The PDK used here is ASAP7 with modified .lib files: the timing, capacitance and power values were changed, while the .lef, .gds and wire RC files are unchanged. All results below are for the modified .lib, and differ from what the original PDK gives.

`src/rtl/rtc_scan_decoder.sv`:
```
// Recovers digit values and decimal points from a multiplexed 7-segment scan
// and publishes one frame per complete set of NDIG digits; flags scan loss.
module rtc_scan_decoder #(
  parameter int NDIG       = 6,
  parameter int STABLE_CNT = 1,
  parameter int TIMEOUT    = 1024
) (
  input  logic              i_sclk,
  input  logic              i_reset_n,
  input  logic [7:0]        i_digit_sel,
  input  logic [7:0]        i_seg_pat,
  output logic [4*NDIG-1:0] o_frame,
  output logic [NDIG-1:0]   o_frame_dp,
  output logic              o_frame_valid,
  output logic              o_pat_err,
  output logic              o_sel_err,
  output logic              o_scan_lost
);

  localparam int            IW   = $clog2(TIMEOUT + 1);
  localparam logic [3:0]    STAB = 4'(STABLE_CNT);
  localparam logic [IW-1:0] TMO  = IW'(TIMEOUT);

  typedef enum logic {COLLECT, PUBLISH} state_t;

  state_t              state_q, state_d;
  logic                in_vld_q;
  logic [7:0]          sel_q, pat_q, prev_sel_q, prev_pat_q;
  logic [3:0]          cnt_q, cnt_d;
  logic [4*NDIG-1:0]   buf_q, buf_d, frame_q, frame_d;
  logic [NDIG-1:0]     bdp_q, bdp_d, fdp_q, fdp_d, mask_q, mask_d;
  logic [IW-1:0]       idle_q, idle_d;
  logic                lost_q, lost_d, pat_err_q, pat_err_d, sel_err_q, sel_err_d;

  logic [3:0]          n_low;
  logic [2:0]          dig;
  logic                sel_ok, pair_same, accept;
  logic [3:0]          val;

  function automatic logic [3:0] seg_decode(input logic [6:0] s);
    case (s)
      7'h40:   seg_decode = 4'h0;
      7'h79:   seg_decode = 4'h1;
      7'h24:   seg_decode = 4'h2;
      7'h30:   seg_decode = 4'h3;
      7'h19:   seg_decode = 4'h4;
      7'h12:   seg_decode = 4'h5;
      7'h02:   seg_decode = 4'h6;
      7'h78:   seg_decode = 4'h7;
      7'h00:   seg_decode = 4'h8;
      7'h10:   seg_decode = 4'h9;
      7'h7F:   seg_decode = 4'hF;
      default: seg_decode = 4'hE;
    endcase
  endfunction

  always_comb begin
    n_low = '0;
    dig   = '0;
    for (int k = 0; k < 8; k++) n_low = n_low + {3'b000, ~sel_q[k]};
    for (int k = 0; k < NDIG; k++) if (!sel_q[k]) dig = 3'(k);
    sel_ok = (n_low == 4'd1) && (sel_q[NDIG-1:0] != '1);
    val    = seg_decode(pat_q[6:0]);

    // cnt_q == 0 marks "no previous sample", so the first sample after reset
    // never matches stale register contents.
    pair_same = (cnt_q != 4'd0) && (sel_q == prev_sel_q) && (pat_q == prev_pat_q);
    accept    = in_vld_q && sel_ok &&
                (pair_same ? (cnt_q == STAB - 4'd1) : (STABLE_CNT == 1));

    if (!in_vld_q)          cnt_d = 4'd0;
    else if (!pair_same)    cnt_d = 4'd1;
    else if (cnt_q == STAB) cnt_d = cnt_q;
    else                    cnt_d = cnt_q + 4'd1;

    if (accept)             idle_d = '0;
    else if (idle_q == TMO) idle_d = idle_q;
    else                    idle_d = idle_q + 1'b1;
    lost_d = (idle_d == TMO);

    buf_d  = buf_q;
    bdp_d  = bdp_q;
    mask_d = (state_q == PUBLISH) ? '0 : mask_q;
    if (lost_d) mask_d = '0;
    for (int k = 0; k < NDIG; k++) begin
      if (accept && dig == 3'(k)) begin
        buf_d[4*k +: 4] = val;
        bdp_d[k]        = ~pat_q[7];
        mask_d[k]       = 1'b1;
      end
    end

    frame_d = frame_q;
    fdp_d   = fdp_q;
    state_d = COLLECT;
    if (&mask_d) begin
      state_d = PUBLISH;
      frame_d = buf_d;
      fdp_d   = bdp_d;
    end

    pat_err_d = accept && (val == 4'hE);
    sel_err_d = in_vld_q && (n_low >= 4'd2);
  end

  always_ff @(posedge i_sclk or negedge i_reset_n) begin
    if (!i_reset_n) begin
      state_q    <= COLLECT;
      in_vld_q   <= 1'b0;
      sel_q      <= '0;
      pat_q      <= '0;
      prev_sel_q <= '0;
      prev_pat_q <= '0;
      cnt_q      <= '0;
      buf_q      <= '0;
      bdp_q      <= '0;
      mask_q     <= '0;
      frame_q    <= '0;
      fdp_q      <= '0;
      idle_q     <= '0;
      lost_q     <= 1'b0;
      pat_err_q  <= 1'b0;
      sel_err_q  <= 1'b0;
    end else begin
      state_q    <= state_d;
      in_vld_q   <= 1'b1;
      sel_q      <= i_digit_sel;
      pat_q      <= i_seg_pat;
      prev_sel_q <= sel_q;
      prev_pat_q <= pat_q;
      cnt_q      <= cnt_d;
      buf_q      <= buf_d;
      bdp_q      <= bdp_d;
      mask_q     <= mask_d;
      frame_q    <= frame_d;
      fdp_q      <= fdp_d;
      idle_q     <= idle_d;
      lost_q     <= lost_d;
      pat_err_q  <= pat_err_d;
      sel_err_q  <= sel_err_d;
    end
  end

  assign o_frame       = frame_q;
  assign o_frame_dp    = fdp_q;
  assign o_frame_valid = (state_q == PUBLISH);
  assign o_pat_err     = pat_err_q;
  assign o_sel_err     = sel_err_q;
  assign o_scan_lost   = lost_q;

endmodule
```
`config.mk`:
```
export PLATFORM = asap7
export DESIGN_NAME = rtc_scan_decoder
export DESIGN_NICKNAME = d
export VERILOG_FILES = /design/src/rtl/rtc_scan_decoder.sv
export SDC_FILE = /design/constraint.sdc
export NUM_CORES = 1
export LEC_CHECK = 0
export ABC_AREA = 1
export BC_NLDM_LIB_FILES = /design/modified/asap7sc7p5t_AO_RVT_FF_nldm_211120.lib /design/modified/asap7sc7p5t_INVBUF_RVT_FF_nldm_220122.lib /design/modified/asap7sc7p5t_OA_RVT_FF_nldm_211120.lib /design/modified/asap7sc7p5t_SIMPLE_RVT_FF_nldm_211120.lib /design/modified/asap7sc7p5t_SEQ_RVT_FF_nldm_220123.lib
export BUFFER_PORTS_ARGS = -buffer_cell BUFx2_ASAP7_75t_R
export CAP_MARGIN = 20
export CORE_MARGIN = 2.5
export CORE_UTILIZATION = 43
export CORNER = BC
export DETAILED_ROUTE_END_ITERATION = 8
export PLACE_DENSITY_LB_ADDON = 0.1
export SETUP_SLACK_MARGIN = 15.0
export SYNTH_ARGS = -nofsm -noshare
export SYNTH_HDL_FRONTEND = slang
export SYNTH_SLANG_ARGS = --single-unit
```
`constraint.sdc`:
```
# times in ps, capacitances in fF
create_clock -name i_sclk -period 410 [get_ports i_sclk]
set_input_delay 20.5 -clock i_sclk [delete_from_list [all_inputs] [get_ports i_sclk]]
set_output_delay 20.5 -clock i_sclk [all_outputs]
set_load 2 [all_outputs]
```
`asap7_excerpts/config.mk`:
```
# Some lines of asap7/config.mk
# The design's config.mk overrides what is set with ?=.
export DONT_USE_CELLS          = *x1p*_ASAP7* *xp*_ASAP7*
export DONT_USE_CELLS          += SDF* ICG*
export MIN_ROUTING_LAYER       ?= M2
export MIN_CLK_ROUTING_LAYER   ?= M4
export MAX_ROUTING_LAYER       ?= M7
```
`asap7_excerpts/tech.lef`:
```
# Some lines of asap7/lef/asap7_tech_1x_201209.lef
LAYER M1
  TYPE ROUTING ;
  DIRECTION VERTICAL ;
  PITCH 0.036 ;
  WIDTH 0.018 ;
END M1
LAYER M2
  TYPE ROUTING ;
  DIRECTION HORIZONTAL ;
  WIDTH 0.018 ;
  PITCH 0.045 0.036 ;
END M2
LAYER M3
  TYPE ROUTING ;
  DIRECTION VERTICAL ;
  PITCH 0.036 ;
  WIDTH 0.018 ;
END M3
LAYER M4
  TYPE ROUTING ;
  DIRECTION HORIZONTAL ;
  PITCH 0.048 ;
  WIDTH 0.024 ;
END M4
LAYER M5
  TYPE ROUTING ;
  DIRECTION VERTICAL ;
  PITCH 0.048 ;
  WIDTH 0.024 ;
END M5
LAYER M6
  TYPE ROUTING ;
  DIRECTION HORIZONTAL ;
  PITCH 0.064 ;
  WIDTH 0.032 ;
END M6
LAYER M7
  TYPE ROUTING ;
  DIRECTION VERTICAL ;
  PITCH 0.064 ;
  WIDTH 0.032 ;
  TYPE ROUTING ;
  DIRECTION VERTICAL ;
END M7
# Some lines of asap7/lef/asap7sc7p5t_28_R_1x_220121a.lef
SITE asap7sc7p5t
  CLASS CORE ;
  SIZE 0.054 BY 0.270 ;
END asap7sc7p5t
```
`asap7_excerpts/setRC.tcl`:
```
# Some lines of asap7/setRC.tcl
# Resistance in kohm and capacitance in fF, per um of wire. Final timing uses extracted values instead.
set_layer_rc -layer M2 -resistance 4.62311E-02 -capacitance 1.84542E-01
set_layer_rc -layer M3 -resistance 3.63251E-02 -capacitance 1.53955E-01
set_layer_rc -layer M4 -resistance 2.03083E-02 -capacitance 1.89434E-01
set_layer_rc -layer M5 -resistance 1.93005E-02 -capacitance 1.71593E-01
set_layer_rc -layer M6 -resistance 1.18619E-02 -capacitance 1.76146E-01
set_layer_rc -layer M7 -resistance 1.25311E-02 -capacitance 1.47030E-01
set_wire_rc -signal -resistance 3.23151E-02 -capacitance 1.73323E-01
set_wire_rc -clock -resistance 5.13971E-02 -capacitance 1.44549E-01
```
`asap7_excerpts/modified/cells.lib`:
```
/* Modified .lib (not the original ASAP7 values) */
/* Excerpt of the modified library that the flow read. It holds, for a selection of cell families,
   the type with the most total area after synthesis of run 1. It also covers part of the worst
   setup path after layout of run 1. Some of that path's arcs have their delay table, with only the
   index points near the path's slews and loads. Of an arc's conditions, only those that set its
   delay on the path are kept. Further tables are examples, with their first few index points only.
   Units and nominal conditions, the same in each file, are given once. Other cells, attributes and
   tables are omitted. */
/* /design/modified/asap7sc7p5t_AO_RVT_FF_nldm_211120.lib (modified) */
library (asap7sc7p5t_AO_RVT_FF_nldm_211120) {
  delay_model : table_lookup;
  capacitive_load_unit (1,ff);
  leakage_power_unit : "1pW";
  time_unit : "1ps";
  voltage_unit : "1V";
  nom_voltage : 0.77;
  lu_table_template (delay_template_7x7_x1) {
    variable_1 : input_net_transition;
    variable_2 : total_output_net_capacitance;
  }
  cell (AOI21x1_ASAP7_75t_R) {
    area : 0.11664;
    leakage_power () {
      value : 102.607;
    }
    pin (Y) {
      direction : output;
      function : "(!A1 * !B) + (!A2 * !B)";
      timing () {
        related_pin : "A1";
        timing_sense : negative_unate;
        timing_type : combinational;
        cell_fall (delay_template_7x7_x1) {
          index_1 ("10, 20, 40, 80");
          index_2 ("0.72, 1.44, 2.88");
          values ( \
            "6.6136, 7.95385, 10.471", \
            "8.25204, 10.0424, 13.021", \
            "10.3177, 12.6724, 16.6109", \
            "12.9117, 15.957, 20.9929" \
          );
        }
      }
    }
    pin (A1) {
      direction : input;
      capacitance : 0.979434;
      rise_capacitance : 0.966391;
      fall_capacitance : 0.979434;
    }
    pin (A2) {
      direction : input;
      capacitance : 0.860918;
      rise_capacitance : 0.860184;
      fall_capacitance : 0.860918;
    }
    pin (B) {
      direction : input;
      capacitance : 0.98088;
      rise_capacitance : 0.98088;
      fall_capacitance : 0.978913;
    }
  }
}
/* /design/modified/asap7sc7p5t_INVBUF_RVT_FF_nldm_220122.lib (modified) */
library (asap7sc7p5t_INVBUF_RVT_FF_nldm_211120) {
  lu_table_template (delay_template_7x7_x1) {
    variable_1 : input_net_transition;
    variable_2 : total_output_net_capacitance;
  }
  power_lut_template (power_template_7x7_x1) {
    variable_1 : input_transition_time;
    variable_2 : total_output_net_capacitance;
  }
  cell (BUFx3_ASAP7_75t_R) {
    area : 0.08748;
    leakage_power () {
      value : 113.505;
    }
    pin (Y) {
      direction : output;
      function : "A";
      timing () {
        related_pin : "A";
        timing_sense : positive_unate;
        timing_type : combinational;
        cell_rise (delay_template_7x7_x1) {
          index_1 ("5, 10");
          index_2 ("1.44, 2.88, 5.76");
          values ( \
            "10.3232, 11.8109, 14.39", \
            "11.6837, 13.1521, 15.7213" \
          );
        }
      }
    }
    pin (A) {
      direction : input;
      capacitance : 0.596421;
      rise_capacitance : 0.596295;
      fall_capacitance : 0.596421;
    }
  }
  cell (INVx1_ASAP7_75t_R) {
    area : 0.04374;
    leakage_power () {
      value : 30.9854;
    }
    pin (Y) {
      direction : output;
      function : "!A";
      timing () {
        related_pin : "A";
        timing_sense : negative_unate;
        timing_type : combinational;
        cell_rise (delay_template_7x7_x1) {
          index_1 ("5, 10, 20, 40");
          index_2 ("2.88, 5.76");
          values ( \
            "12.2512, 20.7187", \
            "14.0988, 22.6103", \
            "18.0032, 26.5192", \
            "24.0136, 34.2816" \
          );
        }
      }
      internal_power () {
        related_pin : "A";
        rise_power (power_template_7x7_x1) {
          index_1 ("5, 10");
          index_2 ("0.72, 1.44");
          values ( \
            "0.140503, 0.144705", \
            "0.13528, 0.137809" \
          );
        }
      }
    }
    pin (A) {
      direction : input;
      capacitance : 0.74525;
      rise_capacitance : 0.745209;
      fall_capacitance : 0.74525;
    }
  }
}
/* /design/modified/asap7sc7p5t_OA_RVT_FF_nldm_211120.lib (modified) */
library (asap7sc7p5t_OA_RVT_FF_nldm_211120) {
  lu_table_template (delay_template_7x7_x1) {
    variable_1 : input_net_transition;
    variable_2 : total_output_net_capacitance;
  }
  cell (OAI21x1_ASAP7_75t_R) {
    area : 0.11664;
    leakage_power () {
      value : 115.384;
    }
    pin (Y) {
      direction : output;
      function : "(!A1 * !A2) + (!B)";
      timing () {
        related_pin : "B";
        timing_sense : negative_unate;
        timing_type : combinational;
        when : "(!A1 * A2)";
        cell_fall (delay_template_7x7_x1) {
          index_1 ("20, 40");
          index_2 ("0.72, 1.44, 2.88, 5.76");
          values ( \
            "6.86566, 8.33462, 10.8157, 15.0429", \
            "8.59469, 10.5125, 13.7435, 19.0416" \
          );
        }
      }
    }
    pin (A1) {
      direction : input;
      capacitance : 0.929407;
      rise_capacitance : 0.929407;
      fall_capacitance : 0.91869;
    }
    pin (A2) {
      direction : input;
      capacitance : 0.80919;
      rise_capacitance : 0.808207;
      fall_capacitance : 0.80919;
    }
    pin (B) {
      direction : input;
      capacitance : 1.03417;
      rise_capacitance : 1.0337;
      fall_capacitance : 1.03417;
    }
  }
}
/* /design/modified/asap7sc7p5t_SIMPLE_RVT_FF_nldm_211120.lib (modified) */
library (asap7sc7p5t_SIMPLE_RVT_FF_nldm_250407) {
  lu_table_template (delay_template_7x7) {
    variable_1 : input_net_transition;
    variable_2 : total_output_net_capacitance;
  }
  power_lut_template (power_template_7x7) {
    variable_1 : input_transition_time;
    variable_2 : total_output_net_capacitance;
  }
  cell (AND2x2_ASAP7_75t_R) {
    area : 0.08748;
    cell_leakage_power : 106.926;
    leakage_power () {
      value : 106.926;
    }
    pin (Y) {
      direction : output;
      function : "(A * B)";
      timing () {
        related_pin : "A";
        timing_sense : positive_unate;
        timing_type : combinational;
        cell_fall (delay_template_7x7) {
          index_1 ("40, 80, 160");
          index_2 ("1.44, 2.88, 5.76");
          values ( \
            "15.8014, 17.2863, 19.7607", \
            "20.5002, 22.109, 24.68", \
            "27.281, 29.0712, 31.8427" \
          );
        }
      }
      internal_power () {
        related_pin : "B";
        rise_power (power_template_7x7) {
          index_1 ("5, 10");
          index_2 ("1.44, 2.88");
          values ( \
            "0.392682, 0.405795", \
            "0.386745, 0.398207" \
          );
        }
      }
    }
    pin (A) {
      direction : input;
      capacitance : 0.486353;
      rise_capacitance : 0.486353;
      fall_capacitance : 0.476643;
    }
    pin (B) {
      direction : input;
      capacitance : 0.496229;
      rise_capacitance : 0.49548;
      fall_capacitance : 0.496229;
    }
  }
  cell (FAx1_ASAP7_75t_R) {
    area : 0.20412;
    cell_leakage_power : 186.15;
    leakage_power () {
      value : 186.15;
    }
    pin (CON) {
      direction : output;
      function : "(!A * !B) + (!A * !CI) + (!B * !CI)";
    }
    pin (SN) {
      direction : output;
      function : "(A * B * !CI) + (A * !B * CI) + (!A * B * CI) + (!A * !B * !CI)";
      timing () {
        related_pin : "A";
        timing_sense : non_unate;
        timing_type : combinational;
        cell_fall (delay_template_7x7) {
          index_1 ("10, 20, 40, 80");
          index_2 ("2.88, 5.76");
          values ( \
            "55.275, 90.941", \
            "57.7367, 93.4378", \
            "62.355, 98.2969", \
            "70.4789, 107.418" \
          );
        }
      }
    }
    pin (A) {
      direction : input;
      capacitance : 1.67549;
      rise_capacitance : 1.67549;
      fall_capacitance : 1.67395;
    }
    pin (B) {
      direction : input;
      capacitance : 1.83842;
      rise_capacitance : 1.83574;
      fall_capacitance : 1.83842;
    }
    pin (CI) {
      direction : input;
      capacitance : 1.35406;
      rise_capacitance : 1.35221;
      fall_capacitance : 1.35406;
    }
  }
  cell (NAND2x1_ASAP7_75t_R) {
    area : 0.08748;
    cell_leakage_power : 123.409;
    leakage_power () {
      value : 123.409;
    }
    pin (Y) {
      direction : output;
      function : "(!A) + (!B)";
      timing () {
        related_pin : "A";
        timing_sense : negative_unate;
        timing_type : combinational;
        cell_fall (delay_template_7x7) {
          index_1 ("5, 10, 20");
          index_2 ("0.72, 1.44");
          values ( \
            "6.1795, 7.81445", \
            "7.11412, 8.92926", \
            "8.31816, 10.4119" \
          );
        }
      }
    }
    pin (A) {
      direction : input;
      capacitance : 0.927923;
      rise_capacitance : 0.927923;
      fall_capacitance : 0.898967;
    }
    pin (B) {
      direction : input;
      capacitance : 0.929273;
      rise_capacitance : 0.927888;
      fall_capacitance : 0.929273;
    }
  }
  cell (NOR2x1_ASAP7_75t_R) {
    area : 0.08748;
    pin (Y) {
      direction : output;
      function : "(!A * !B)";
      timing () {
        related_pin : "A";
        timing_sense : negative_unate;
        timing_type : combinational;
        cell_fall (delay_template_7x7) {
          index_1 ("40, 80");
          index_2 ("2.88, 5.76, 11.52, 23.04");
          values ( \
            "18.3511, 25.1727, 36.6335, 59.1015", \
            "23.9377, 32.8876, 46.972, 70.0013" \
          );
        }
      }
    }
    pin (A) {
      direction : input;
      capacitance : 0.969602;
      rise_capacitance : 0.936948;
      fall_capacitance : 0.969602;
    }
    pin (B) {
      direction : input;
      capacitance : 0.982729;
      rise_capacitance : 0.982729;
      fall_capacitance : 0.980985;
    }
  }
  cell (NOR2x2_ASAP7_75t_R) {
    area : 0.1458;
    cell_leakage_power : 115.603;
    leakage_power () {
      value : 115.603;
    }
    pin (Y) {
      direction : output;
      function : "(!A * !B)";
    }
    pin (A) {
      direction : input;
      capacitance : 1.8764;
      rise_capacitance : 1.81451;
      fall_capacitance : 1.8764;
    }
    pin (B) {
      direction : input;
      capacitance : 1.98166;
      rise_capacitance : 1.98166;
      fall_capacitance : 1.9779;
    }
  }
  cell (OR2x2_ASAP7_75t_R) {
    area : 0.08748;
    cell_leakage_power : 177.286;
    leakage_power () {
      value : 177.286;
    }
    pin (Y) {
      direction : output;
      function : "(A) + (B)";
      timing () {
        related_pin : "A";
        timing_sense : positive_unate;
        timing_type : combinational;
        cell_rise (delay_template_7x7) {
          index_1 ("5, 10");
          index_2 ("1.44, 2.88");
          values ( \
            "15.9977, 18.6357", \
            "17.7457, 20.3768" \
          );
        }
      }
    }
    pin (A) {
      direction : input;
      capacitance : 0.585601;
      rise_capacitance : 0.572741;
      fall_capacitance : 0.585601;
    }
    pin (B) {
      direction : input;
      capacitance : 0.583483;
      rise_capacitance : 0.583483;
      fall_capacitance : 0.5829;
    }
  }
  cell (TIEHIx1_ASAP7_75t_R) {
    area : 0.04374;
    cell_leakage_power : 1.03782;
    leakage_power () {
      value : 1.03782;
    }
    pin (H) {
      direction : output;
      function : "1";
    }
  }
  cell (XOR2x2_ASAP7_75t_R) {
    area : 0.16038;
    cell_leakage_power : 159.297;
    leakage_power () {
      value : 159.297;
    }
    pin (Y) {
      direction : output;
      function : "(A * !B) + (!A * B)";
      timing () {
        related_pin : "A";
        timing_sense : non_unate;
        timing_type : combinational;
        cell_rise (delay_template_7x7) {
          index_1 ("5, 10");
          index_2 ("1.44, 2.88");
          values ( \
            "24.6444, 27.4026", \
            "26.2099, 28.9724" \
          );
        }
      }
    }
    pin (A) {
      direction : input;
      capacitance : 1.07549;
      rise_capacitance : 0.992217;
      fall_capacitance : 1.07549;
    }
    pin (B) {
      direction : input;
      capacitance : 1.16828;
      rise_capacitance : 1.16828;
      fall_capacitance : 1.16122;
    }
  }
}
/* /design/modified/asap7sc7p5t_SEQ_RVT_FF_nldm_220123.lib (modified) */
library (asap7sc7p5t_SEQ_RVT_FF_nldm_220123) {
  lu_table_template (delay_template_7x7) {
    variable_1 : input_net_transition;
    variable_2 : total_output_net_capacitance;
  }
  power_lut_template (passive_power_template_7x1) {
    variable_1 : input_transition_time;
  }
  cell (DFFASRHQNx1_ASAP7_75t_R) {
    area : 0.37908;
    leakage_power () {
      value : 308.887;
    }
    pin (QN) {
      direction : output;
      function : "IQN";
      timing () {
        related_pin : "CLK";
        timing_sense : non_unate;
        timing_type : rising_edge;
        cell_rise (delay_template_7x7) {
          index_1 ("5, 10, 20");
          index_2 ("2.88, 5.76");
          values ( \
            "33.3399, 40.308", \
            "34.44, 41.4068", \
            "36.3896, 43.3585" \
          );
        }
      }
    }
    pin (CLK) {
      direction : input;
      capacitance : 0.553467;
      rise_capacitance : 0.553467;
      fall_capacitance : 0.553254;
      internal_power () {
        when : "(!D * !RESETN * !SETN * !QN)";
        rise_power (passive_power_template_7x1) {
          index_1 ("5, 10");
          values ( \
            "0.25422, 0.250542" \
          );
        }
      }
    }
    pin (D) {
      direction : input;
      capacitance : 0.685772;
      rise_capacitance : 0.685772;
      fall_capacitance : 0.682562;
    }
    pin (RESETN) {
      direction : input;
      capacitance : 0.8832;
      rise_capacitance : 0.8832;
      fall_capacitance : 0.880333;
    }
    pin (SETN) {
      direction : input;
      capacitance : 1.28091;
      rise_capacitance : 1.27832;
      fall_capacitance : 1.28091;
    }
    ff (IQN,IQNN) {
      clear : "!SETN";
      clocked_on : "CLK";
      next_state : "!D";
      preset : "!RESETN";
    }
  }
}
```
Results with the modified .lib:
Cells and area after synthesis of run 1, for the excerpt's cell types
Instances and area: DFFASRHQNx1 (count 118, area of all instances 44.731 um2); AND2x2 (count 59, area of all instances 5.161 um2); INVx1 (count 107, area of all instances 4.680 um2); NOR2x2 (count 31, area of all instances 4.520 um2); AOI21x1 (count 38, area of all instances 4.432 um2); NOR2x1 (count 35, area of all instances 3.062 um2); OAI21x1 (count 17, area of all instances 1.983 um2); NAND2x1 (count 21, area of all instances 1.837 um2); XOR2x2 (count 10, area of all instances 1.604 um2); BUFx3 (count 13, area of all instances 1.137 um2); OR2x2 (count 6, area of all instances 0.525 um2); FAx1 (count 1, area of all instances 0.204 um2); TIEHIx1 (count 1, area of all instances 0.044 um2); other types (16) (count 142, area of all instances 14.347 um2); total (count 599, area of all instances 88.267 um2).

Slew, load and delay along the final worst setup path of run 1
With extracted wires. A load is pins plus wire; the timer also models wire resistance, so a delay can differ from the table's value at that load.

Path type: register -> register. Clock arrival at the launching flip-flop: 50.4 ps.

Arcs: DFFASRHQNx1 (timing arc CLK to QN, transitions rise to rise, input wire delay 0.0 ps, slew at the input 9.0 ps, fanout 4, load 4.87 fF, cell delay 38.9 ps, arrival at the output 89.2 ps); FAx1 (timing arc A to SN, transitions rise to fall, input wire delay 0.3 ps, slew at the input 29.1 ps, fanout 5, load 4.16 fF, cell delay 75.2 ps, arrival at the output 164.7 ps); AND2x2 (timing arc A to Y, transitions fall to fall, input wire delay 0.2 ps, slew at the input 85.0 ps, fanout 1, load 0.90 fF, cell delay 20.3 ps, arrival at the output 185.3 ps); OAI21x1 (timing arc A2 to Y, transitions fall to rise, input wire delay 0.1 ps, slew at the input 5.4 ps, fanout 5, load 4.29 fF, cell delay 11.9 ps, arrival at the output 197.2 ps); AOI21x1 (timing arc A1 to Y, transitions rise to fall, input wire delay 0.3 ps, slew at the input 22.7 ps, fanout 1, load 1.01 fF, cell delay 9.3 ps, arrival at the output 206.8 ps); OAI21x1 (timing arc A1 to Y, transitions fall to rise, input wire delay 0.1 ps, slew at the input 10.9 ps, fanout 4, load 3.28 fF, cell delay 11.3 ps, arrival at the output 218.2 ps); NAND2x1 (timing arc A to Y, transitions rise to fall, input wire delay 0.2 ps, slew at the input 17.7 ps, fanout 1, load 0.90 fF, cell delay 8.5 ps, arrival at the output 227.0 ps); OAI21x1 (timing arc A2 to Y, transitions fall to rise, input wire delay 0.1 ps, slew at the input 10.0 ps, fanout 8, load 8.35 fF, cell delay 19.5 ps, arrival at the output 246.6 ps); NOR2x1 (timing arc A to Y, transitions rise to fall, input wire delay 0.6 ps, slew at the input 40.0 ps, fanout 13, load 8.76 fF, cell delay 30.3 ps, arrival at the output 277.5 ps); AND2x2 (timing arc A to Y, transitions fall to fall, input wire delay 2.0 ps, slew at the input 46.0 ps, fanout 6, load 4.55 fF, cell delay 19.0 ps, arrival at the output 298.5 ps); INVx1 (timing arc A to Y, transitions fall to rise, input wire delay 1.0 ps, slew at the input 11.2 ps, fanout 6, load 4.93 fF, cell delay 20.3 ps, arrival at the output 319.8 ps); OAI21x1 (timing arc B to Y, transitions rise to fall, input wire delay 0.9 ps, slew at the input 36.5 ps, fanout 2, load 1.74 fF, cell delay 10.7 ps, arrival at the output 331.4 ps); AND2x4 (timing arc A to Y, transitions fall to fall, input wire delay 0.1 ps, slew at the input 13.0 ps, fanout 61, load 54.46 fF, cell delay 17.8 ps, arrival at the output 349.3 ps); AND4x1 (timing arc B to Y, transitions fall to fall, input wire delay 31.1 ps, slew at the input 102.7 ps, fanout 1, load 2.25 fF, cell delay 18.8 ps, arrival at the output 399.2 ps); NOR2x2 (timing arc A to Y, transitions fall to rise, input wire delay 0.3 ps, slew at the input 9.9 ps, fanout 1, load 0.86 fF, cell delay 6.0 ps, arrival at the output 405.6 ps).

Arrival: 405.6 ps. Required time: 450.1 ps. Setup slack: 44.5 ps.

Results with the modified .lib:
==> metrics.sh, run 1 <==
STATUS='finished clean'
NETLIST.AREA_LEADER.SHARE_PCT=50.68
P_LEAK_uW=0.06741
CLOCKBUFFERDEPTH=2
YOSYS-TOP-CELLS-AREA='DFFASRHQNx1, AND2x2, INVx1'
ASYNC_FLOP_SHARE_PCT=100.0
ROW_COUNT=52
PERIOD_MINUS_SLACK_PS=365.5
GR-USAGE-M3_PCT=11.79
WORST_PATH_MAX_DELAY_CELL='FAx1'
SYNTH-COMPOUND-AREA-SHARE_PCT=13.48
DRV.MAX_CAP_VIOLATION_COUNT=0
HOLD_PATH_CLASS='input port to asynchronous set/reset pin'
SYNTH_AREA_LEADER_CELL='DFFASRHQNx1'
VIAS_PER_CELL=6.208
CLK_TRANSITION_REPORTED_PATHS_PS=10
AREA_DELTA_SYNTH_FINAL_PCT=22.70
POST_CTS.RESIZED_INSTANCES=0
TIGHTESTPINTRANSITION_PS=190.1
CRITPATHMAXFANOUT=61
DP_SLACK_PS=54.15
COUNT_OF_FINAL_MAX_SLEW_CHECK_FAILURES=0
DRT_PASS1_ITERATIONS=3
USE_M2_PCT=13.13
FINALHOLDVIOLCOUNT=0
BUFFER_PORTS.INSERTED=51
INSERTION_DELAY_OF_THE_LATER_CLOCKED_PIN_IN_THE_WORST_SKEW_PAIR_PS=52
XOR_AND_XNOR_AREA_SHARE_AFTER_SYNTHESIS_PCT=1.999
VIA_COUNT=5873
GRT_PASS1_WL_UM=2803
SYNTHADDERAREAFRAC_PCT=0.2313
DIE-WIDTH_UM=19.33
POWER_DENSITY_nW_PER_UM2=11130
FIRST_GLOBAL_VIAS=5552
FINAL_LAYOUT_SIZE_SUFFIX_GT1_SHARE_PCT=32.07
FINALWIRELENGTH_UM=1739
CTS_TREE='done'
CRITPATHREQUIREDTIME_PS=450
SYNTH_COMB_AREA_LEADER='simple AND/OR/NAND/NOR gates'
FLOORPLAN.DIE_AREA_UM2=373.5
CRITICAL_PATH.TOP_DELAY_FAMILY='simple AND/OR/NAND/NOR gates'
CLOCK_SINKS=118
SEQ_TOTAL_AREA_YOSYS_PCT=50.68
NNETSFINAL=848
SETUP-VIOLATIONS-FINAL=0
CLOCKROOTBUFFER='BUFx4'
TIMING.SETUP.TNS_PS=0
RSZ0062_AT_GRT='false'
ROUTE.DETAILED.WL_PER_INST_UM=1.838
CRITICAL_PATH_CELL_SEQUENCE='FAx1 -> AND2x2 -> OAI21x1 -> AOI21x1 -> OAI21x1 -> NAND2x1 -> OAI21x1 -> NOR2x1 -> AND2x2 -> INVx1 -> OAI21x1 -> AND2x4 -> AND4x1 -> NOR2x2'
GRT.TOTAL_USAGE_PCT=5.840
OVERFLOW=0
FIN_CRIT_SH_PCT=89.15
SYNTH_COMMON_CELLS='DFFASRHQNx1, INVx1, AND2x2, AOI21x1'
DRT_ITER0_MARKERS=168
H-TREE-DEPTH=4
INITIAL_UTILIZATION_PCT=44.10
MAXCLOCKFREQUENCY_MHz=2736
SETUP.WORST_PATH.END_CLASS='flop'
WORST_PATH_LARGEST_CELL_DELAY_PS=75
CTS_BUFFERS=17
CTS_SETUP_BUFFERS=0
POST-ROUTE-WORST-SETUP-SLACK_PS=44.48
INSERTEDDIODECOUNT=0
SYNTHESIS.AREA_UM2=88.27
GRTUSAGEM4_PCT=1.895
CRIT_TOP_CELL='OAI21x1'
FLOORPLAN.CORE_AREA_UM2=200.2
FINALWEIGHTEDCONGESTION=0.5294
PIN_COUNT_OF_THE_BIGGEST_NET_ENTERING_GLOBAL_ROUTING=62
HPWL_UM=1261
SYNTHESIS.AREA_PER_INSTANCE_UM2=0.1474
WORSTSETUPSTARTPOINTTYPE='flop'
VDD.IR_DROP.WORST_V=0.004214
CRITPATHKIND='flop to flop'
ANTENNA_VIOLATING_NETS_POST_ROUTE=0
YS_SEQ_ELEMENTS=118
YS.WARNINGS.COUNT=1
DIEHEIGHT_UM=19.33
TOP_USAGE_LAYER='M2'
FINAL.SETUP_SKEW_PS=4.259
SYNTHESIS.INSTANCES=599
SYNTH_SIMPLE_GATE_AREA_SHARE_PCT=25.40
YOSYSUNIQUECELLTYPES=29
ARRIVAL_PS=406
R2R_SLACK_PS=44
COUNT_OF_BUFFERING_CELLS_ON_THE_CRITICAL_PATH_WITH_INVERTERS_INCLUDED=1
DRC=0
YOSYSMOSTFREQUENTCELL='DFFASRHQNx1'
POST_CTS_HOLD_BUFFER_COUNT=59
FLIP_FLOP_CELL_WITH_THE_HIGHEST_COUNT_AFTER_SYNTHESIS='DFFASRHQNx1'
BOUNDARY_PINS=52
SLEW-LIMIT-HEADROOM_PCT=40.60
cell families (layout without fill, tap and decap cells):
logic type,count (synthesis),count (layout)
compound gates,107,107
xor+xnor,11,11
fa+ha+maj,1,1
buf+inv,135,260
flops,118,118
other cells,1,119
simple gates,226,226
state kept, by name, indices dropped and copies added, names as in the netlist, 4 cells and up:
name	count
sel_q	8
bdp_q	6
prev_pat_q	8
prev_sel_q	8
o_frame	24
cnt_q	4
idle_q	11
buf_q	24
o_frame_dp	6
mask_q	6
pat_q	8
metal layers:
layer  routed length [um]  vias to the layer above
M1                      -                     2244
M2                    698                     3349
M3                    862                      231
M4                    126                       49
M5                     51                        0
M6                      0                        0
M7                      0                        -
worst paths after layout:
| path | startpoint | end | cells after the start |
|---|---|---|---|
| max | sel_q[0] | o_frame[23] | 14 |
| min | i_reset_n | o_frame_dp[3] | 1 |
| max reg2reg | sel_q[0] | o_frame[23] | 14 |
| min reg2reg | in_vld_q | cnt_q[0] | 1 |
| max in group asynchronous | i_reset_n | buf_q[12] | 2 |
| min in group i_sclk | i_digit_sel[0] | sel_q[0] | 4 |
report_power, final:
group | leakage (uW) | total (uW) | switching (uW) | internal [uW]
combinational | 0.0420 | 305 | 177 | 128
sequential | 0.0209 | 333 | 26.2 | 307
clock | 0.00448 | 567 | 191 | 376
metrics by stage:
step | area [um^2] | hold WS (ps) | power (uW) | cells | util, %
5_1_grt | 108.3 | 0.6914 | 1245 | 946 | 54.11
6_report | 108.3 | 0.8382 | 1206 | 946 | 54.11
2_1_floorplan | 93.43 | 8.329 | 593.9 | 717 | -
4_1_cts | 108.2 | 0.1855 | 1212 | 945 | 54.07
3_5_place_dp | 98.40 | 23.20 | 629.0 | 854 | 49.16
3_3_place_gp | 98.40 | 23.13 | 626.0 | 854 | 49.16
worst reg2reg max path: cells and delay by family (launching register included):
kind	cells	stage delay [ps]
AO/OA/AOI/OAI	5	64
adder cells (fa/ha/maj)	1	76
buffers and inverters	1	21
flip-flops	1	39
AND/OR/NAND/NOR	7	155
cells in the final DEF (no fill, tap or decap), types with 6 or more instances in the layout:
cell	Yosys	layout
XOR2x2	10	10
OR2x2	6	6
INVx1	107	107
AND3x1	31	31
OA21x2	6	6
AO21x1	32	32
OAI21x1	17	17
NAND2x1	21	21
AND4x1	35	35
NOR2x2	31	31
OAI22x1	10	10
NOR2x1	35	35
AND2x2	59	59
BUFx2	2	111
AOI21x1	38	38
DFFASRHQNx1	118	118
INVx2	6	9
BUFx10	0	16
TIEHIx1	1	119
final cells by class:
class | count | area, um^2
Fill cell | 1089 | 91.85
Sequential cell | 118 | 44.73
Multi-Input combinational cell | 345 | 36.29
Timing Repair Buffer | 113 | 8.325
Tie cell | 119 | 5.205
Inverter | 115 | 5.190
Clock buffer | 27 | 5.176
Tap cell | 104 | 3.033
Clock inverter | 5 | 0.3499
Power figures use the tool's default switching activity.
==> run 2, diff against run 1 <==
- CELL_PAD_IN_SITES_DETAIL_PLACEMENT: unset -> 0
- CELL_PAD_IN_SITES_GLOBAL_PLACEMENT: unset -> 2
- CTS_BUF_LIST: unset -> BUFx2_ASAP7_75t_R
Results with the modified .lib:
==> run 2 against run 1 <==
Compared with the run above: the flow now finishes with violations (negative hold slack); clock-buffer cell count decreased by 7; sequential share of layout area increased by 1.1 points; combinational power about the same; first-iteration DRC count decreased by 13%; non-clock buffer count increased by 5; setup slack improved by 43 ps; critical endpoint unchanged; largest cell class unchanged; highest routed layer unchanged.
==> metrics.sh, run 2 (synthesis gave the netlist of run 1 again) <==
STATUS='finished with violations'
VIOLATIONS='negative hold slack'
SETUP.WORST_PATH.END_CLASS='flop'
DRV.MAX_CAP_VIOLATION_COUNT=0  # unchanged
INITIAL_UTILIZATION_PCT=44.10  # unchanged
POWER_DENSITY_nW_PER_UM2=8452  # -24%
INSERTION_DELAY_OF_THE_LATER_CLOCKED_PIN_IN_THE_WORST_SKEW_PAIR_PS=50  # -2 ps
TIGHTESTPINTRANSITION_PS=193.5  # +3.461 ps
HOLD-WORST-SLACK_PS=-0.1334  # -0.9715 ps
WL_M4_UM=130  # +3.2%
FINALHOLDVIOLCOUNT=1  # +1
WORSTREG2REGEND='o_frame[23]'
FLOORPLAN.DIE_AREA_UM2=373.5  # unchanged
BOUNDARY_PINS=52  # unchanged
WORSTSETUPSTARTPOINTTYPE='flop'
MULTIINPUTGATEAREA_UM2=36.29  # unchanged
FINAL.SETUP_SKEW_PS=4.919  # +0.6600 ps
PERIOD_MINUS_SLACK_PS=322.3  # -43.19 ps
FILLERS=1120  # +2.8%
FIRST_GLOBAL_VIAS=5632  # +1.4%
FLOORPLAN.CORE_AREA_UM2=200.2  # unchanged
SLEW-LIMIT-HEADROOM_PCT=39.52  # -1.1 points
ROUTE.DETAILED.WL_PER_INST_UM=1.844  # +0.33%
OVERFLOW=0  # unchanged
WORST_R2R_STARTPOINT='sel_q[0]'
COUNT_OF_FINAL_MAX_SLEW_CHECK_FAILURES=0  # unchanged
VIAS_PER_CELL=6.122  # -1.4%
H-TREE-DEPTH=4  # unchanged
FINALWIRELENGTH_UM=1754  # +0.86%
AREA_DELTA_SYNTH_FINAL_PCT=19.43
INSERTEDDIODECOUNT=0  # unchanged
DRT_ITER0_MARKERS=147  # -13%
SETUP.WORST_PATH.START='sel_q[0]'
R2R_SLACK_PS=88  # +43 ps
VDD.IR_DROP.WORST_V=0.002378  # -44%
CLOCKROOTBUFFER='BUFx2'
PIN_COUNT_OF_THE_BIGGEST_NET_ENTERING_GLOBAL_ROUTING=62  # unchanged
ANTENNA_VIOLATING_NETS_POST_ROUTE=0  # unchanged
CRITPATHREQUIREDTIME_PS=449  # about the same
FINALWEIGHTEDCONGESTION=0.5416  # +2.3%
CRITPATHMAXFANOUT=61  # unchanged
INSTANCES_NO_FILL=951  # +0.53%
DR_WL_M3_UM=917  # +6.4%
WL_M2_UM=666  # -4.6%
VIA_COUNT=5822  # -0.87%
CTS_BUFFERS=17  # unchanged
CTS_TREE='done'
FINAL_LAYOUT_SIZE_SUFFIX_GT1_SHARE_PCT=32.47  # +0.40 points
BUFFER_PORTS.INSERTED=51  # unchanged
DRT_PASS1_ITERATIONS=2  # -1
CLOCKBUFFERDEPTH=2  # unchanged
DRC=0  # unchanged
LAYOUT_COMMONEST_CELL='BUFx2'
FINAL_CELL_MIX='BUFx2, TIEHIx1, DFFASRHQNx1, INVx1, AND2x2'
DIEHEIGHT_UM=19.33  # unchanged
CLK_TRANSITION_REPORTED_PATHS_PS=24  # +14 ps
DIE-WIDTH_UM=19.33  # unchanged
GRT_PASS1_WL_UM=2820  # +0.61%
TIMING.SETUP.TNS_PS=0  # unchanged
P_LEAK_uW=0.06438  # -4.5%
FIN_CRIT_SH_PCT=78.62  # -11 points
CTS_SETUP_BUFFERS=0  # unchanged
GRT.TOTAL_USAGE_PCT=5.915  # +0.075 points
HPWL_UM=1281  # +1.6%
CLOCK_SINKS=118  # unchanged
ARRIVAL_PS=361  # -45 ps
RSZ0062_AT_GRT='false'
DP_CELLS=855  # +0.12%
ROW_COUNT=52  # unchanged
SEQ_AREA_UM2=44.73  # unchanged
R2R.WORST_PATH.CELLS=15  # +1
SETUP-VIOLATIONS-FINAL=0  # unchanged
HOLD_PATH_CLASS='input port to asynchronous set/reset pin'
MAXCLOCKFREQUENCY_MHz=3102  # +13%
NNETSFINAL=853  # +0.59%
CRITPATHKIND='flop to flop'
-- run 2: cell count changes in the layout (fill, tap and decap cells not counted), sizes merged --
cell / change
BUF: -2
INV: +7
-- run 2: final cells by class --
cell class                 count  share of cell area, %
timing repair buffer         118                  8.257
sequential                   118                  42.43
multi-input combinational    345                  34.43
clock buffer                  20                  1.383
tap                          104                  2.877
clock inverter                12                 0.7607
inverter                     115                  4.924
tie                          119                  4.938
-- run 2: how the worst max path moves through the flow --
stage,depth (start not counted),end,slack (ps)
2_1_floorplan,14,o_scan_lost,111
3_3_place_gp,16,o_frame[11],99
3_5_place_dp,16,o_frame[4],93
4_1_cts,16,o_frame[4],90
5_1_grt,16,o_frame[4],68
6_report,15,o_frame[23],88
-- run 2: where the power goes --
| group | switching, uW | internal [uW] |
|---|---|---|
| Combinational | 177 | 129 |
| Sequential | 26.3 | 304 |
| Clock | 174 | 80.7 |
| Total | 377 | 514 |
-- run 2: worst max-delay path: stages (launching register included) --
cell and delay [ps]:
DFFASRHQNx1 42, FAx1 32, BUFx3 18, AND2x2 10, OAI21x1 12, AOI21x1 9
OAI21x1 12, NAND2x1 9, OAI21x1 20, NOR2x1 30, AND2x2 19, INVx1 20
OAI21x1 11, AND2x4 20, AND4x1 17, NOR2x2 6
-- run 2: stage by stage --
stage / util (%) / instance area [um^2] / total power, uW / setup slack (ps)
after floorplan: - / 93.43 / 593.9 / 110.7
after global placement: 49.21 / 98.49 / 625.8 / 99.30
after detailed placement: 49.21 / 98.49 / 629.0 / 93.18
after CTS: 52.41 / 104.9 / 894.9 / 89.93
after global routing: 52.67 / 105.4 / 932.0 / 68.35
final: 52.67 / 105.4 / 890.9 / 87.67
-- run 2: routing by layer --
layer | global-route usage (%) | vias up | part of all wire (%)
M3 | 12.46 | 263 | 52
M1 | - | 2254 | -
M6 | 0 | 0 | 0
M5 | 1.416 | 0 | 2.2
M2 | 12.68 | 3268 | 38
M7 | 0 | - | 0
M4 | 2.116 | 37 | 7.4
-- run 2: what timing repair did --
item,4_1_cts,5_1_grt
endpoints found under the hold margin,16,7
hold buffers,57,7
gates resized for setup,0,0
==> run 3, diff against run 2 <==
- CORE_UTILIZATION: 43 -> 39
- clock period: 410 -> 270 ps (I/O delays scaled with it)
Results with the modified .lib:
==> run 3 against run 2 <==
Compared with the run above: the flow finishes with violations (negative setup slack); core utilization is 0.45 points lower; register-to-register slack got worse by 95 ps; sequential power grew 53%; total power grew 62%; design area rose by 8.0%; worst hold slack improved by 5.0 ps; sequential cell count did not move; clock skew rose by 0.13 ps.
==> metrics.sh, run 3 (synthesis gave the netlist of run 1 again) <==
STATUS='finished with violations'
VIOLATIONS='negative setup slack'
SLEW-LIMIT-HEADROOM_PCT=74.29  # +35 points
DRC=0  # unchanged
SETUP-VIOLATIONS-FINAL=30  # +30
GRT.TOTAL_USAGE_PCT=5.627  # -0.29 points
FINALWEIGHTEDCONGESTION=0.5261  # -2.9%
FLOORPLAN.DIE_AREA_UM2=401.8  # +7.6%
DESIGN_AREA_UM2=113.9  # +8.0%
HOLD_PATH_CLASS='input port to flop'
HPWL_UM=1338  # +4.5%
DP_CELLS=877  # +2.6%
H-TREE-DEPTH=4  # unchanged
INITIAL_UTILIZATION_PCT=40.47  # -3.6 points
POWER_DENSITY_nW_PER_UM2=12690  # +50%
COUNT_OF_FINAL_MAX_SLEW_CHECK_FAILURES=0  # unchanged
CLOCKROOTBUFFER='BUFx2'
WL_M4_UM=125  # -3.8%
FINAL.SETUP_SKEW_PS=5.049  # +0.1306 ps
CRITICAL_PATH.TOP_DELAY_FAMILY='simple AND/OR/NAND/NOR gates'
FLOORPLAN.CORE_AREA_UM2=218.1  # +9.0%
ROW_COUNT=54  # +3.8%
PIN_COUNT_OF_THE_BIGGEST_NET_ENTERING_GLOBAL_ROUTING=47  # -24%
ROUTE.DETAILED.WL_PER_INST_UM=1.839  # -0.30%
WORST_PATH_MAX_DELAY_CELL='DFFASRHQNx1'
FINALHOLDVIOLCOUNT=0  # -1
DRT_PASS1_ITERATIONS=4  # +2
ANTENNA_VIOLATING_NETS_POST_ROUTE=0  # unchanged
PERIOD_MINUS_SLACK_PS=277.8  # -44.56 ps
BUFFER_PORTS.INSERTED=51  # unchanged
FIN_CRIT_SH_PCT=102.9  # +24 points
WL_M2_UM=800  # +20%
DIE-WIDTH_UM=20.04  # +3.7%
DRT_ITER0_MARKERS=160  # +8.8%
CRITICAL_PATH_CELL_SEQUENCE='FAx1 -> BUFx3 -> AND2x4 -> OAI21x1 -> AND3x1 -> OAI21x1 -> NAND2x1 -> OAI21x1 -> BUFx6f -> OAI22x1 -> AND2x2 -> AND3x4 -> BUFx6f -> OAI21x1 -> AND2x4 -> BUFx12f -> AND4x1 -> NOR2x2'
TIMING.HOLD.WORST.START='i_digit_sel[4]'
CLOCK_SINKS=118  # unchanged
FIRST_GLOBAL_VIAS=5643  # +0.20%
WORST_R2R_STARTPOINT='sel_q[1]'
INSERTEDDIODECOUNT=0  # unchanged
WORST_PATH_LARGEST_CELL_DELAY_PS=36  # -6 ps
CLOCKBUFFERDEPTH=2  # unchanged
SEQ_AREA_UM2=44.73  # unchanged
CTS_TREE='done'
CLK_TRANSITION_REPORTED_PATHS_PS=24  # about the same
SETUP.WORST_PATH.END_CLASS='flop'
SETUP.WORST_PATH.START='sel_q[1]'
RSZ0062_AT_GRT='true'
COUNT_OF_BUFFERING_CELLS_ON_THE_CRITICAL_PATH_WITH_INVERTERS_INCLUDED=4  # +2
CRIT_TOP_CELL='OAI21x1'
INSERTION_DELAY_OF_THE_LATER_CLOCKED_PIN_IN_THE_WORST_SKEW_PAIR_PS=51  # about the same
BOUNDARY_PINS=52  # unchanged
DR.MAX_LAYER_USED='M5'
FINALWIRELENGTH_UM=1861  # +6.1%
TIGHTESTPINTRANSITION_PS=82.27  # -111.3 ps
MAXCLOCKFREQUENCY_MHz=3600  # +16%
FINAL_CELL_MIX='BUFx2, TIEHIx1, DFFASRHQNx1, INVx1, AND2x2'
CRITPATHREQUIREDTIME_PS=309  # -140 ps
FINAL_LAYOUT_SIZE_SUFFIX_GT1_SHARE_PCT=38.61  # +6.1 points
VIAS_PER_CELL=6.018  # -1.7%
FILLERS=1173  # +4.7%
VDD.IR_DROP.WORST_V=0.003538  # +49%
INSTANCES_NO_FILL=1012  # +6.4%
POST_PLACE_INSTANCE_AREA_UM2=101.4  # +2.9%
CTS_BUFFERS=17  # unchanged
WORSTSETUPSTARTPOINTTYPE='flop'
P_LEAK_uW=0.07534  # +17%
DP_SLACK_PS=-5.413  # -98.59 ps
MULTIINPUTGATEAREA_UM2=38.02  # +4.8%
ARRIVAL_PS=317  # -44 ps
OVERFLOW=0  # unchanged
DIEHEIGHT_UM=20.04  # +3.7%
DRV.MAX_CAP_VIOLATION_COUNT=0  # unchanged
DR_WL_M3_UM=901  # -1.7%
LAYOUT_COMMONEST_CELL='BUFx2'
AREA_DELTA_SYNTH_FINAL_PCT=29.02
NNETSFINAL=910  # +6.7%
GRT_PASS1_WL_UM=2941  # +4.3%
CRITPATHMAXFANOUT=18  # -70%
VIA_COUNT=6090  # +4.6%
CRITPATHKIND='flop to flop'
POST-ROUTE-WORST-SETUP-SLACK_PS=-7.770  # -95.44 ps
run 3: cell count changes in the layout (fill, tap and decap cells not counted), sizes merged:
| cell | change |
|---|---|
| AND2 | +1 |
| BUF | +54 |
| INV | +2 |
run 3: worst paths after layout:
kind	end	slack, ps	cells past startpoint
min in group asynchronous	o_frame[23]	13	5
max in group asynchronous	bdp_q[1]	200	6
max reg2reg	o_frame[11]	-8	18
max	o_frame[11]	-8	18
min reg2reg	cnt_q[0]	29	1
min	sel_q[4]	5	5
run 3: timing repair:
action / in CTS / in global routing
gates resized for setup: 17 / 35
gates cloned: 1 / 3
pin swaps: 9 / 24
endpoints found under the hold margin: 46 / 10
setup endpoints to repair: 34 / 42
setup buffers: 8 / 9
hold buffers: 74 / 8
run 3: report_power, final:
| group | total (uW) | switching [uW] | internal [uW] | leakage [uW] |
|---|---|---|---|---|
| Combinational | 537 | 291 | 246 | 0.0531 |
| Sequential | 504 | 42.5 | 461 | 0.0209 |
| Clock | 404 | 284 | 120 | 0.00135 |
| Total | 1440 | 618 | 827 | 0.0753 |
run 3: final cells by class:
cell class              instances  area share (%)
well taps                     108           2.765
clock buffers                  18           1.152
clock inverters                14          0.9090
inverters                     115           4.839
tie cells                     119           4.570
multi-input cells             346           33.39
flip-flops and latches        118           39.28
repair buffers                174           13.10
run 3: metal layers:
layer,GRT usage (%),up-vias
M3,10.83,232
M6,0,0
M2,13.24,3450
M7,0,-
M4,2.120,39
M5,1.273,0
M1,-,2369
run 3: through the flow:
step                TNS (ps)  hold WS (ps)  total power, uW  utilization (%)
finish                -158.1         4.875             1445            52.22
global route          -448.4        0.3244             1511            52.22
CTS                        0       0.06112             1426            50.74
detailed placement    -109.4         16.19            987.6            46.48
global placement      -83.22         16.15            985.6            46.48
floorplan             -794.7         1.329            924.4                -
run 3: tightest hold or removal path, delay by kind of cell:
| family | cells | cell delay (ps) |
|---|---|---|
| buffers and inverters | 5 | 51 |
